--- src/rtl/multi_dev_bridge_pkg.sv ---
// Shared definitions for the processor-to-DM/device bridge: FSM encoding and
// the fixed address map constants.
package multi_dev_bridge_pkg;

  typedef enum logic [1:0] {
    ST_IDLE     = 2'd0,
    ST_DEV_WAIT = 2'd1,
    ST_RESP     = 2'd2
  } state_e;

  localparam logic [31:0] DM_BASE      = 32'h0000_0000;
  localparam logic [31:0] DM_LIMIT     = 32'h0000_2FFF;
  localparam logic [31:0] INT_ACK_ADDR = 32'h0000_7F20;
  localparam logic [31:0] DEV_SPAN     = 32'd12;

endpackage

--- src/rtl/multi_dev_bridge_decode.sv ---
// Address decoder for multi_dev_bridge: classifies pr_addr as data memory,
// one device slot (lowest index wins on overlap), or a miss.
module bridge_addr_decode
  import multi_dev_bridge_pkg::*;
#(
  parameter int unsigned         N_DEV    = 2,
  parameter logic [N_DEV*32-1:0] DEV_BASE = {32'h7F10, 32'h7F00}
) (
  input  logic [31:0]      pr_addr,
  output logic             dm_hit,
  output logic [N_DEV-1:0] dev_hit,
  output logic             miss
);

  logic [31:0] dm_off;
  logic [31:0] dev_off;
  logic        found;

  // Offset-based range checks wrap below the base, so one unsigned compare suffices.
  always_comb begin
    dm_off  = pr_addr - DM_BASE;
    dm_hit  = (dm_off <= (DM_LIMIT - DM_BASE));
    dev_hit = '0;
    dev_off = '0;
    found   = 1'b0;
    for (int unsigned i = 0; i < N_DEV; i++) begin
      dev_off = pr_addr - DEV_BASE[i*32 +: 32];
      if (!dm_hit && !found && (dev_off < DEV_SPAN)) begin
        dev_hit[i] = 1'b1;
        found      = 1'b1;
      end
    end
    miss = !dm_hit && !found;
  end

endmodule

--- src/rtl/multi_dev_bridge.sv ---
// Processor bus bridge to data memory and N_DEV memory-mapped devices.
// Optional device-acknowledge timeout: define BRIDGE_TIMEOUT_EN.
module multi_dev_bridge
  import multi_dev_bridge_pkg::*;
#(
  parameter int unsigned         N_DEV    = 2,
  parameter logic [N_DEV*32-1:0] DEV_BASE = {32'h7F10, 32'h7F00},
  parameter int unsigned         TIMEOUT  = 15
) (
  input  logic                clk,
  input  logic                reset,
  input  logic                pr_req,
  input  logic [31:0]         pr_addr,
  input  logic [31:0]         pr_wd,
  input  logic                pr_we,
  input  logic [3:0]          pr_byteen,
  output logic                pr_ready,
  output logic [31:0]         pr_rd,
  output logic                pr_rd_valid,
  output logic                pr_err,
  output logic [31:0]         m_data_addr,
  output logic [31:0]         m_data_wdata,
  output logic [3:0]          m_data_byteen,
  input  logic [31:0]         m_data_rdata,
  output logic [31:0]         dev_addr,
  output logic [31:0]         dev_wd,
  output logic [N_DEV-1:0]    dev_we,
  output logic [N_DEV-1:0]    dev_sel,
  input  logic [N_DEV*32-1:0] dev_rd,
  input  logic [N_DEV-1:0]    dev_ack,
  input  logic                interrupt_respond
);

  state_e           state, state_nxt;
  logic             dm_hit, miss;
  logic [N_DEV-1:0] dev_hit;
  logic             dm_accept, dev_accept, miss_accept;
  logic             ack_hit, dev_done, dev_timeout;
  logic             dev_rd_req;
  logic [31:0]      dev_rd_sel;

`ifdef BRIDGE_TIMEOUT_EN
  localparam logic [7:0] TMO_LAST = 8'(TIMEOUT - 1);
  logic [7:0] tmo_cnt;
`endif

  bridge_addr_decode #(
    .N_DEV    (N_DEV),
    .DEV_BASE (DEV_BASE)
  ) u_decode (
    .pr_addr (pr_addr),
    .dm_hit  (dm_hit),
    .dev_hit (dev_hit),
    .miss    (miss)
  );

  always_comb begin
    dev_rd_sel = '0;
    for (int unsigned i = 0; i < N_DEV; i++) begin
      if (dev_sel[i]) dev_rd_sel = dev_rd[i*32 +: 32];
    end
  end

  always_ff @(posedge clk or negedge reset) begin
    if (!reset) state <= ST_IDLE;
    else        state <= state_nxt;
  end

  always_comb begin
    state_nxt     = state;
    pr_ready      = 1'b0;
    m_data_addr   = pr_addr;
    m_data_wdata  = pr_wd;
    m_data_byteen = '0;
    dm_accept     = 1'b0;
    dev_accept    = 1'b0;
    miss_accept   = 1'b0;
    dev_done      = 1'b0;
    dev_timeout   = 1'b0;
    ack_hit       = |(dev_ack & dev_sel);
    case (state)
      ST_IDLE: begin
        if (pr_req) begin
          if (dm_hit) begin
            // The interrupt strobe owns the DM port; the request is retried next cycle.
            if (!interrupt_respond) begin
              pr_ready      = 1'b1;
              dm_accept     = 1'b1;
              m_data_byteen = pr_byteen;
            end
          end else if (miss) begin
            pr_ready    = 1'b1;
            miss_accept = 1'b1;
          end else begin
            dev_accept = 1'b1;
            state_nxt  = ST_DEV_WAIT;
          end
        end
      end
      ST_DEV_WAIT: begin
        if (ack_hit) begin
          dev_done  = 1'b1;
          state_nxt = ST_RESP;
        end
`ifdef BRIDGE_TIMEOUT_EN
        else if (tmo_cnt == TMO_LAST) begin
          dev_done    = 1'b1;
          dev_timeout = 1'b1;
          state_nxt   = ST_RESP;
        end
`endif
      end
      ST_RESP: begin
        pr_ready  = 1'b1;
        state_nxt = ST_IDLE;
      end
      default: state_nxt = ST_IDLE;
    endcase
    if (interrupt_respond) begin
      m_data_addr   = INT_ACK_ADDR;
      m_data_byteen = '1;
    end
    // Combinational outputs are forced quiet while reset is held.
    if (!reset) begin
      pr_ready      = 1'b0;
      m_data_addr   = '0;
      m_data_wdata  = '0;
      m_data_byteen = '0;
    end
  end

  always_ff @(posedge clk or negedge reset) begin
    if (!reset) begin
      pr_rd       <= '0;
      pr_rd_valid <= 1'b0;
      pr_err      <= 1'b0;
      dev_sel     <= '0;
      dev_we      <= '0;
      dev_addr    <= '0;
      dev_wd      <= '0;
      dev_rd_req  <= 1'b0;
    end else begin
      pr_rd_valid <= 1'b0;
      pr_err      <= 1'b0;
      if (dm_accept && !pr_we) begin
        pr_rd       <= m_data_rdata;
        pr_rd_valid <= 1'b1;
      end
      if (miss_accept) begin
        pr_err <= 1'b1;
        if (!pr_we) begin
          pr_rd       <= '0;
          pr_rd_valid <= 1'b1;
        end
      end
      if (dev_accept) begin
        dev_addr   <= pr_addr;
        dev_wd     <= pr_wd;
        dev_sel    <= dev_hit;
        dev_we     <= pr_we ? dev_hit : '0;
        dev_rd_req <= !pr_we;
      end
      if (dev_done) begin
        dev_sel     <= '0;
        dev_we      <= '0;
        pr_rd_valid <= dev_rd_req;
        if (dev_timeout) begin
          pr_rd  <= '0;
          pr_err <= 1'b1;
        end else if (dev_rd_req) begin
          pr_rd <= dev_rd_sel;
        end
      end
    end
  end

`ifdef BRIDGE_TIMEOUT_EN
  always_ff @(posedge clk or negedge reset) begin
    if (!reset)                                 tmo_cnt <= '0;
    else if (state == ST_DEV_WAIT && !dev_done) tmo_cnt <= tmo_cnt + 8'd1;
    else                                        tmo_cnt <= '0;
  end
`endif

endmodule
--- config.mk ---
export PLATFORM = ihp-sg13g2
export DESIGN_NAME = multi_dev_bridge
export DESIGN_NICKNAME = d
export VERILOG_FILES = /design/src/rtl/multi_dev_bridge_pkg.sv /design/src/rtl/multi_dev_bridge_decode.sv /design/src/rtl/multi_dev_bridge.sv
export SDC_FILE = /design/constraint.sdc
export NUM_CORES = 1
export LEC_CHECK = 0
export ABC_AREA = 0
export BUFFER_PORTS_ARGS = -buffer_cell sg13g2_buf_4
export CORE_ASPECT_RATIO = 1.5
export CORE_MARGIN = 30
export CORE_UTILIZATION = 40
export CTS_CLUSTER_DIAMETER = 50
export CTS_CLUSTER_SIZE = 7
export DETAILED_ROUTE_END_ITERATION = 16
export PLACE_DENSITY = 0.72
export SLEW_MARGIN = 20
export SYNTH_ARGS = -nofsm -noshare
export SYNTH_HDL_FRONTEND = slang
export SYNTH_SLANG_ARGS = --single-unit
--- constraint.sdc ---
create_clock -name clk -period 1.9 [get_ports clk]
set_input_delay 0.285 -clock clk [delete_from_list [all_inputs] [get_ports clk]]
set_output_delay 0.285 -clock clk [all_outputs]
set_load 0.005 [all_outputs]
======== After elaboration in Yosys (flattened, before gate mapping) ========
Cells that the tools add are included.
cells by class
  add/sub/neg operators ................... 2
  $lt $le $gt $ge ......................... 3
  eq/ne operators ......................... 6
  mux-type cells .......................... 51
  bitwise logic cells ..................... 1
  reduce and logical (&&, ||, !) cells .... 13
operators by type and width
  cell                                                                     number
  32-bit 2-to-1 mux                                                        10
  32-bit by 4-bit < comparator with 1-bit output, second input constant    2
  32-bit by 15-bit subtractor with 32-bit output, second input constant    2
  32-bit by 14-bit <= comparator with 1-bit output, second input constant  1
  1-bit 2-to-1 mux                                                         25
  4-bit 2-to-1 mux                                                         5
  2-bit 2-to-1 mux                                                         9
  2-bit inequality test, second input constant                             4
  1-bit logical AND                                                        5
  1-bit zero test                                                          4
  2-bit case mux with 2 select lines                                       1
  4-bit AND reduction                                                      1
  2-bit bitwise AND                                                        1
  2-bit by 1-bit equality test with 1-bit output, second input constant    1
  2-bit equality test, second input constant                               1
  2-bit zero test                                                          1
  1-bit case mux with 2 select lines                                       1
  2-bit nonzero test                                                       1
  2-bit OR reduction                                                       1
word-level totals
  register bits after elaboration ......... 105
  bits of input ports ..................... 171
  output and inout bits ................... 171
  logic and storage cells ................. 85

======== Depth between registers and ports, before layout ========
Gate-level depths: netlist of run 1.
  depth after elaboration ................. 17
  depth in mapped cells ................... 10
  mapped depth without buffers ............ 7

======== Modules after synthesis ========
Synthesis of run 1 repeated with hierarchy kept, for this count alone.
unflattened totals
  cell total of the unflattened synthesis .. 486
  area, all modules ....................... 9489.9 µm²
by module, submodules not included
  module              times used  cells an instance  area each (µm²)  seq. area each (µm²)
  multi_dev_bridge    1           468                9270.4           5143.8
  bridge_addr_decode  1           18                 219.5            0.0

======== Worst setup path before layout of run 1 ========
Ideal clock, no wire load.
  kind .................................... input port to flip-flop
  start point ............................. input port pr_addr[6]
  end point ............................... register dev_addr[0]
  setup time .............................. 0.118 ns
  data arrival time ....................... 1.487 ns
  required time ........................... 1.782 ns
  setup slack ............................. 0.295 ns
  stages .................................. 10
  cells stage by stage .................... or4_1 -> buf_4 -> or4_1 -> a221oi_1 -> nand4_1 -> buf_4 -> and2_2 -> buf_16 -> buf_16 -> mux2_1
between the ends
  longest elaborated chain between the ends .. 14
  elaborated cells between the ends (all ways) .. 18
  those cells by class .................... add/sub (2); order compare (3); mux (6); reduce/logical (7)
ends and longest elaborated chain
  element                                                                                                             line                                                          text
  from (decl)                                                                                                         multi_dev_bridge.sv:13                                        input logic [31:0] pr_addr,
  32-bit by 15-bit subtractor with 32-bit output or 32-bit by 14-bit <= comparator with 1-bit output (tied branches)  multi_dev_bridge_decode.sv:27, multi_dev_bridge_decode.sv:22
  32-bit by 4-bit < comparator with 1-bit output or 1-bit zero test (tied branches)                                   multi_dev_bridge_decode.sv:28, multi_dev_bridge_decode.sv:33
  1-bit logical AND                                                                                                   multi_dev_bridge_decode.sv:28                                 if (!dm_hit && !found && (dev_off < DEV_SPAN)) begin
  1-bit 2-to-1 mux                                                                                                    multi_dev_bridge_decode.sv:28
  1-bit zero test                                                                                                     multi_dev_bridge_decode.sv:28
  1-bit logical AND (2 in a row)                                                                                      multi_dev_bridge_decode.sv:28
  1-bit 2-to-1 mux                                                                                                    multi_dev_bridge_decode.sv:28
  1-bit zero test                                                                                                     multi_dev_bridge_decode.sv:33                                 miss = !dm_hit && !found;
  1-bit logical AND                                                                                                   multi_dev_bridge_decode.sv:33
  1-bit 2-to-1 mux                                                                                                    multi_dev_bridge.sv:91                                        end else if (miss) begin
  1-bit 2-to-1 mux *                                                                                                  multi_dev_bridge.sv:84                                        if (dm_hit) begin
  1-bit 2-to-1 mux *                                                                                                  multi_dev_bridge.sv:83                                        if (pr_req) begin
  1-bit 2-to-1 mux *                                                                                                  multi_dev_bridge.sv:81                                        case (state)
  to (signal assigned)                                                                                                multi_dev_bridge.sv:157                                       dev_addr <= pr_addr;
  to (decl)                                                                                                           multi_dev_bridge.sv:25                                        output logic [31:0] dev_addr,
Mark *: on every way between the ends. The rest lies on a longest branch, timed or not.
A chain may end at the register's enable or synchronous reset.

======== Final worst setup path of run 1 ========
  start point ............................. input port pr_addr[23]
  end point ............................... output port m_data_byteen[1]
between the ends
  longest elaborated chain between the ends .. 6
ends and longest elaborated chain
  element                                           line                           text
  32-bit by 14-bit <= comparator with 1-bit output  multi_dev_bridge_decode.sv:22  dm_hit = (dm_off <= (DM_LIMIT - DM_BASE));
  4-bit 2-to-1 mux                                  multi_dev_bridge.sv:84
  4-bit 2-to-1 mux                                  multi_dev_bridge.sv:83
  4-bit 2-to-1 mux                                  multi_dev_bridge.sv:81
  4-bit 2-to-1 mux                                  multi_dev_bridge.sv:119        if (interrupt_respond) begin
  4-bit 2-to-1 mux                                  multi_dev_bridge.sv:124        if (!reset) begin
  to (decl)                                         multi_dev_bridge.sv:23         output logic [3:0] m_data_byteen,
Every way passes these cells.

==> out/results.env, run 1 <==
POST_ROUTE_CELLS_DRIVE_ABOVE_1_SHARE_PCT=39.94
WORST_IR_DROP_VDD_mV=5.637
GP_CONGESTION=0.6356
WORST_PATH_MAX_DELAY_CELL='sg13g2_nor2b_2'
HOLD_BUFFERS=0
RR_ENDPOINT='pr_rd[29]$_DFF_PN0_'
ROUTE.ANTENNA.REMAINING_NETS=0
POST-CTS-SETUP-BUFFERS=0
ROUTED_WIRELENGTH_UM=33930
WORST_PIN_SLEW_PS=295.6
DELAY_OF_THE_SLOWEST_CELL_ON_THE_WORST_PATH_PS=220
SEQ_AREA_FRAC_SYNTH_PCT=51.81
WORST_R2R_STARTPOINT='dev_sel[0]$_DFFE_PN0P_'
PORTBUFFERS=341
GRT_SETUP_UNREPAIRED='false'
LAYOUTNONFILLERINSTCOUNT=949
P_LEAK_nW=682.5
HOLD_START='pr_wd[5]'
REG2REGPATHDEPTH=9
CRITICAL-PATH-TOP-CELL-BY-COUNT='sg13g2_buf_4'
TAPCELLCOUNT=0
WIRE_LENGTH_OF_THE_FIRST_GLOBAL_ROUTING_PASS_UM=48590
ANTENNA_CELLS=0
GLOBALROUTEOVERFLOWTOTAL=0
SYNTHESIZED_NET_COUNT=712
PLACEMENT.SETUP.WORST_SLACK_PS=71.48
TIMING.FINAL.MAX_SLEW_VIOLATIONS=0
WORST_HOLD_SLACK_PS=181.1
MIN_DELAY_WORST_ENDPOINT='dev_wd[5]$_DFFE_PN0P_'
WORST_SETUP_HOLD_PATH_CLK_SLEW_PS=30
WORSTPATHARRIVAL_PS=1420
FINAL_CORE_UTILIZATION_PCT=65.27
TIMING_HOLD_VIOLATIONS_FINAL=0
REGISTER_TO_REGISTER_SETUP_SLACK_PS=330
PIN_COUNT=342
PLACEMENTROWS=50
WORST_HOLD_PATH_TYPE='primary input to flop'
CP_TOP_FAMILY='simple AND/OR/NAND/NOR gates'
DRT_DRC_VIOLATIONS_LEFT=0
HORIZONTAL_EXTENT_OF_THE_DIE_UM=188.7
DRV_FANOUT=1
LAYOUT_MIN_CYCLE_TIME_PS=1705
TIMING.MAX_CAP.VIOLATIONS=0
SYN_AREA_PER_CELL_UM2=18.36
SYNTH_TO_FINAL_AREA_CHANGE_PCT=59.22
CP_CELL_SEQUENCE='buf_4 -> nor4_2 -> nand4_1 -> nor3_1 -> nor2b_2 -> a21oi_1 -> nor2b_1 -> buf_4'
CP-END-KIND='primary output'
NUM-NETS-FINAL=1115
FINALCRITPERIODSHARE_PCT=89.75
DP_CELLS=925
VIOLATIONS='fanout limit'
CRIT_START='pr_addr[23]'
TIMING.FMAX_MHz=586.4
FINAL_COMMON_CELL='sg13g2_buf_4'
HTREE_NUM_LEVELS=4
TIMING.CRITICAL_PATH.FROM_TYPE='primary input'
MOSTFREQUENTLAYOUTCELLS='sg13g2_buf_4, sg13g2_dfrbpq_1, sg13g2_and2_1'
GRT_PASS1_VIAS=5725
CTSROOTBUFFERMASTER='sg13g2_buf_8'
CTS_TREE='done'
ROUTE.DETAILED.VIAS_PER_INST=5.762
TRITONCTS.NUM_BUFFERS=17
OUTCOME='finished, violations left'
CRIT_TYPE='primary input to primary output'
POST_CTS.RESIZED_INSTANCES=0
SYNTHDISTINCTLIBCELLS=29
CRITPATHBUFINV=2
TIMING.FINAL.WS_SETUP_PS=194.7
FIN_TNS_SETUP_PS=0
WL_PER_CELL_UM=35.75
NETLIST_AREA_UM2=9930
CLOCK_LATENCY_PS=290
CLOCKBUFFERDEPTH=2
HOLD_PATH_DEPTH=2
POWERDENSITY_nW_PER_UM2=337.0
FILLCELLCOUNT=1150
DP_HPWL_UM=30360
CLOCK_SINKS=105
DR.PASS1.ITERS=4
FLOORPLAN.INITIALDENSITY_PCT=41.00
CORE_UM2=24220
FIN_WORST_SKEW_PS=5.621
YOSYSWARNINGCOUNT=1
TIMING.CRITICAL_PATH.REQUIRED_PS=1620
DR_TOTAL_VIAS=5468
WORSTPATHMAXFANOUT=4
POSTSYNTHCELLCOUNT=541
GRT_START_MAX_NET_PINS=17
Y_DIMENSION_OF_THE_DIE_UM=253.0
SYNTH_SEQ_CELLS=105
RELSLEWSLACK_PCT=88.21
REPORT.FINAL.SETUP_VIOL=0
GRT_USE_TOTAL_PCT=9.346
DRT_FIRST_ITER_VIOLATIONS=329
DIE_AREA_UM2=47720
INITIAL_ANTENNA_VIOLATION_COUNT=0
==> cells in the mapped netlist <==
master	instances	area share [%]
sg13g2_a21oi_1	69	6.3
sg13g2_a221oi_1	2	0.29
sg13g2_nor4_2	2	0.44
sg13g2_buf_1	32	2.3
sg13g2_dfrbpq_1	105	52
sg13g2_nand3_1	8	0.73
sg13g2_nor3_1	4	0.37
sg13g2_mux2_1	69	13
sg13g2_nor2_1	35	2.6
sg13g2_a22oi_1	33	3.6
sg13g2_and2_2	1	0.11
sg13g2_a21o_1	4	0.51
sg13g2_buf_16	5	2.3
sg13g2_or4_1	3	0.44
sg13g2_buf_2	6	0.55
sg13g2_inv_1	13	0.71
sg13g2_nand2_1	14	1.0
sg13g2_and4_1	2	0.29
sg13g2_buf_4	4	0.58
sg13g2_nor2b_1	9	0.82
sg13g2_nor3_2	2	0.33
sg13g2_o21ai_1	10	0.91
sg13g2_and2_1	78	7.1
sg13g2_nor4_1	7	0.77
sg13g2_nand3b_1	1	0.13
sg13g2_nand2b_1	12	1.1
sg13g2_or2_1	1	0.091
sg13g2_nand4_1	6	0.66
sg13g2_or3_1	4	0.51
==> cells by family (layout without fill, tap and decap cells) <==
| group | count (synthesis) | after routing | share of synthesized area [%] |
|---|---|---|---|
| AOI/OAI and AO/OA | 118 | 118 | 11.63 |
| and+or+nand+nor | 189 | 189 | 17.49 |
| buffers and inverters | 60 | 468 | 6.469 |
| DFF | 105 | 105 | 51.81 |
| muxes | 69 | 69 | 12.61 |
==> final cells by class <==
cell class              count  area [um2]  area share [%]
clock buffers              17       749.3           4.739
flip-flops and latches    105        5144           32.53
clock inverters             7       38.10          0.2410
multi-input cells         376        4148           26.23
inverters                  13       70.76          0.4476
repair buffers            431        5661           35.80
==> per-stage QoR <==
stage / cell area (um2) / power, mW
2_1_floorplan: 9930 / 3.097
3_3_place_gp: 15020 / 3.447
3_5_place_dp: 15020 / 3.458
4_1_cts: 15810 / 5.354
5_1_grt: 15810 / 5.463
6_report: 15810 / 5.329
==> worst reg2reg max path, stage by stage, from the launching register on <==
cell             delay (ps)
sg13g2_dfrbpq_1         260
sg13g2_a22oi_1          150
sg13g2_nand2b_1         180
sg13g2_inv_1             70
sg13g2_nand2_1          230
sg13g2_buf_4            170
sg13g2_buf_1            150
sg13g2_nor2_1           110
sg13g2_a21oi_1           70
sg13g2_a21oi_1           70
==> sequential cells by signal (all words and copies together) (netlist names) <==
name,flops
dev_addr,32
dev_rd_req,1
dev_sel,2
dev_wd,32
dev_we,2
pr_err,1
pr_rd,32
pr_rd_valid,1
state,2
==> worst max path at each step <==
stage                                          to  cells after the start
after CTS                        m_data_byteen[1]                      8
after global placement     dev_wd[18]$_DFFE_PN0P_                      9
after detailed placement    dev_wd[3]$_DFFE_PN0P_                      9
final                            m_data_byteen[1]                      8
after global routing             m_data_byteen[1]                      8
after floorplan           dev_addr[0]$_DFFE_PN0P_                     10
==> power breakdown <==
group	internal, mW	switching [mW]
combinational	0.272	0.167
clock	1.27	0.628
sequential	2.99	0.000573
==> metal layers <==
metal | wire (um) | GRT usage, % | vias to the layer above
Metal3 | 15710 | 15.25 | 113
Metal4 | 837 | 0.1470 | 2
Metal1 | - | - | 2786
Metal2 | 17380 | 22.79 | 2567
Metal5 | 6 | 0 | -
Power figures use the tool's default switching activity.
==> inputs of run 2 (changes only) <==
CTS_BUF_LIST = sg13g2_buf_2   (was default)
==> run 2 against run 1 <==
Compared with the run above: core utilization fell by 2.5 points; register-to-register slack barely moved; worst setup slack got worse by 5.2 ps; clock skew rose by 4.9 ps; clock-buffer cell count did not move; design area decreased by 3.8%; sequential cell count did not move; highest routed layer is now Metal4; maximum frequency fell by 0.30%; the flow still finishes with violations (fanout limit); final cell count did not move; critical path depth unchanged; first-iteration DRC count fell by 14%; total power fell by 25%.
==> out/results.env, run 2 (synthesis gave the netlist of run 1 again) <==
WORST_PATH_MAX_DELAY_CELL='sg13g2_nor4_1'
DRT_DRC_VIOLATIONS_LEFT=0  # unchanged
CORE_UM2=24220  # unchanged
PIN_COUNT=342  # unchanged
RELSLEWSLACK_PCT=87.77  # -0.44 points
HOLD_BUFFERS=0  # unchanged
GP_CONGESTION=0.6356  # unchanged
GRT_PASS1_VIAS=5742  # +0.30%
ANTENNA_CELLS=0  # unchanged
OUTCOME='finished, violations left'
FINALCRITPERIODSHARE_PCT=90.03  # +0.27 points
WL_PER_CELL_UM=35.58  # -0.50%
DELAY_OF_THE_SLOWEST_CELL_ON_THE_WORST_PATH_PS=280  # +60 ps
DRT_FIRST_ITER_VIOLATIONS=282  # -14%
LAYOUTNONFILLERINSTCOUNT=949  # unchanged
DETAILED_PLACE.AREA_UM2=15020  # unchanged
TRITONCTS.NUM_BUFFERS=17  # unchanged
CTS_TREE='done'
GRT_SETUP_UNREPAIRED='false'
ROUTE.DETAILED.VIAS_PER_INST=5.757  # about the same
FILLCELLCOUNT=1202  # +4.5%
ROUTE.ANTENNA.REMAINING_NETS=0  # unchanged
DP_CELLS=925  # unchanged
CP-END-KIND='primary output'
PLACEMENTROWS=50  # unchanged
PORTBUFFERS=341  # unchanged
CRITPATHBUFINV=2  # unchanged
ROUTED_WIRELENGTH_UM=33760  # -0.50%
CLOCK_SINKS=105  # unchanged
DR.PASS1.ITERS=5  # +1
GRT_USE_TOTAL_PCT=9.304  # -0.042 points
REPORT.FINAL.SETUP_VIOL=0  # unchanged
WORST_SETUP_HOLD_PATH_CLK_SLEW_PS=80  # +50 ps
TIMING_HOLD_VIOLATIONS_FINAL=0  # unchanged
TOP_REGS='dev_addr (32), dev_wd (32), pr_rd (32)'
GLOBALROUTEOVERFLOWTOTAL=0  # unchanged
CRIT_TYPE='primary input to primary output'
WORST_HOLD_PATH_TYPE='primary input to flop'
FINAL_COMMON_CELL='sg13g2_buf_4'
CP_CELL_SEQUENCE='buf_4 -> nor4_1 -> nor4_1 -> or3_1 -> and4_1 -> nor4_1 -> nand2b_1 -> buf_4'
POWERDENSITY_nW_PER_UM2=263.9  # -22%
PLACEMENT.SETUP.WORST_SLACK_PS=71.48  # unchanged
TIMING.CRITICAL_PATH.FROM_TYPE='primary input'
POST_ROUTE_CELLS_DRIVE_ABOVE_1_SHARE_PCT=39.94  # unchanged
FIN_WORST_SKEW_PS=10.52  # +4.900 ps
TAPCELLCOUNT=0  # unchanged
CTSROOTBUFFERMASTER='sg13g2_buf_2'
TIMING.FMAX_MHz=584.6  # -0.30%
SYNTH_TO_FINAL_AREA_CHANGE_PCT=53.23
WIRE_LENGTH_OF_THE_FIRST_GLOBAL_ROUTING_PASS_UM=48360  # -0.47%
FIN_TNS_SETUP_PS=0  # unchanged
TIMING.FINAL.MAX_SLEW_VIOLATIONS=0  # unchanged
WORSTPATHARRIVAL_PS=1430  # about the same
LAYOUT_MIN_CYCLE_TIME_PS=1710  # +5.212 ps
WORST_PIN_SLEW_PS=306.6  # +11.02 ps
REPORT.POWER.TOTAL_mW=4.016  # -25%
AREA.SEQUENTIAL_UM2=5144  # unchanged
NUM-NETS-FINAL=1115  # unchanged
P_LEAK_nW=699.9  # +2.6%
DR_TOTAL_VIAS=5463  # -0.091%
MULTI_INPUT_AREA_UM2=4148  # unchanged
Y_DIMENSION_OF_THE_DIE_UM=253.0  # unchanged
CLOCK_LATENCY_PS=340  # +50 ps
HTREE_NUM_LEVELS=4  # unchanged
TIMING.FINAL.WS_SETUP_PS=189.5  # -5.212 ps
INITIAL_ANTENNA_VIOLATION_COUNT=0  # unchanged
DP_HPWL_UM=30360  # unchanged
TIMING.MAX_CAP.VIOLATIONS=0  # unchanged
WORST_IR_DROP_VDD_mV=4.464  # -21%
TIMING.CRITICAL_PATH.REQUIRED_PS=1620  # about the same
MOSTFREQUENTLAYOUTCELLS='sg13g2_buf_4, sg13g2_dfrbpq_1, sg13g2_and2_1'
POSTLAYOUTCELLAREA_UM2=15220  # -3.8%
WORSTPATHMAXFANOUT=4  # unchanged
DRV_FANOUT=1  # unchanged
DIE_AREA_UM2=47720  # unchanged
CRITICAL-PATH-TOP-CELL-BY-COUNT='sg13g2_nor4_1'
HORIZONTAL_EXTENT_OF_THE_DIE_UM=188.7  # unchanged
GRT_START_MAX_NET_PINS=17  # unchanged
POST-CTS-SETUP-BUFFERS=0  # unchanged
CLOCKBUFFERDEPTH=2  # unchanged
CP_TOP_FAMILY='simple AND/OR/NAND/NOR gates'
FLOORPLAN.INITIALDENSITY_PCT=41.00  # unchanged
VIOLATIONS='fanout limit'
POST_CTS.RESIZED_INSTANCES=0  # unchanged
==> run 2: cell types whose count changed in the layout (fill, tap and decap cells not counted) <==
cell / previous run / this run
sg13g2_buf_2: 11 / 28
sg13g2_buf_16: 16 / 0
sg13g2_buf_8: 2 / 1
==> run 2: final timing paths <==
path	start	to	slack, ps	cells after the start
max	pr_addr[6]	pr_ready	190	8
min in group asynchronous	reset	dev_wd[30]$_DFFE_PN0P_	270	2
max reg2reg	dev_sel[0]$_DFFE_PN0P_	pr_rd[19]$_DFF_PN0_	340	9
min reg2reg	dev_addr[25]$_DFFE_PN0P_	dev_addr[25]$_DFFE_PN0P_	290	1
max in group asynchronous	reset	dev_addr[22]$_DFFE_PN0P_	830	6
min	pr_wd[7]	dev_wd[7]$_DFFE_PN0P_	130	2
==> run 2: per-layer routing <==
metal	global-route usage, %	routed length (um)	up-vias
Metal5	0	0	-
Metal4	0.1470	668	0
Metal3	15.34	15680	117
Metal2	22.48	17410	2564
Metal1	-	-	2782
==> run 2: through the flow <==
stage | utilization (%) | hold slack, ps
after CTS | 62.80 | 97.73
after global placement | 62.01 | 268.8
after global routing | 62.82 | 47.30
after floorplan | - | 262.5
final | 62.82 | 126.1
after detailed placement | 62.01 | 267.4
==> run 2: area by class of cell <==
cell class | instances | area share, %
flip-flops and latches | 105 | 33.81
clock inverters | 7 | 0.2504
inverters | 13 | 0.4651
repair buffers | 431 | 37.20
clock buffers | 17 | 1.014
multi-input cells | 376 | 27.26
==> run 2: power breakdown <==
part | switching, mW | internal, mW | total (mW)
clock network | 0.439 | 0.186 | 0.626
registers | 0.000552 | 2.95 | 2.95
logic | 0.167 | 0.272 | 0.439
total | 0.607 | 3.41 | 4.02
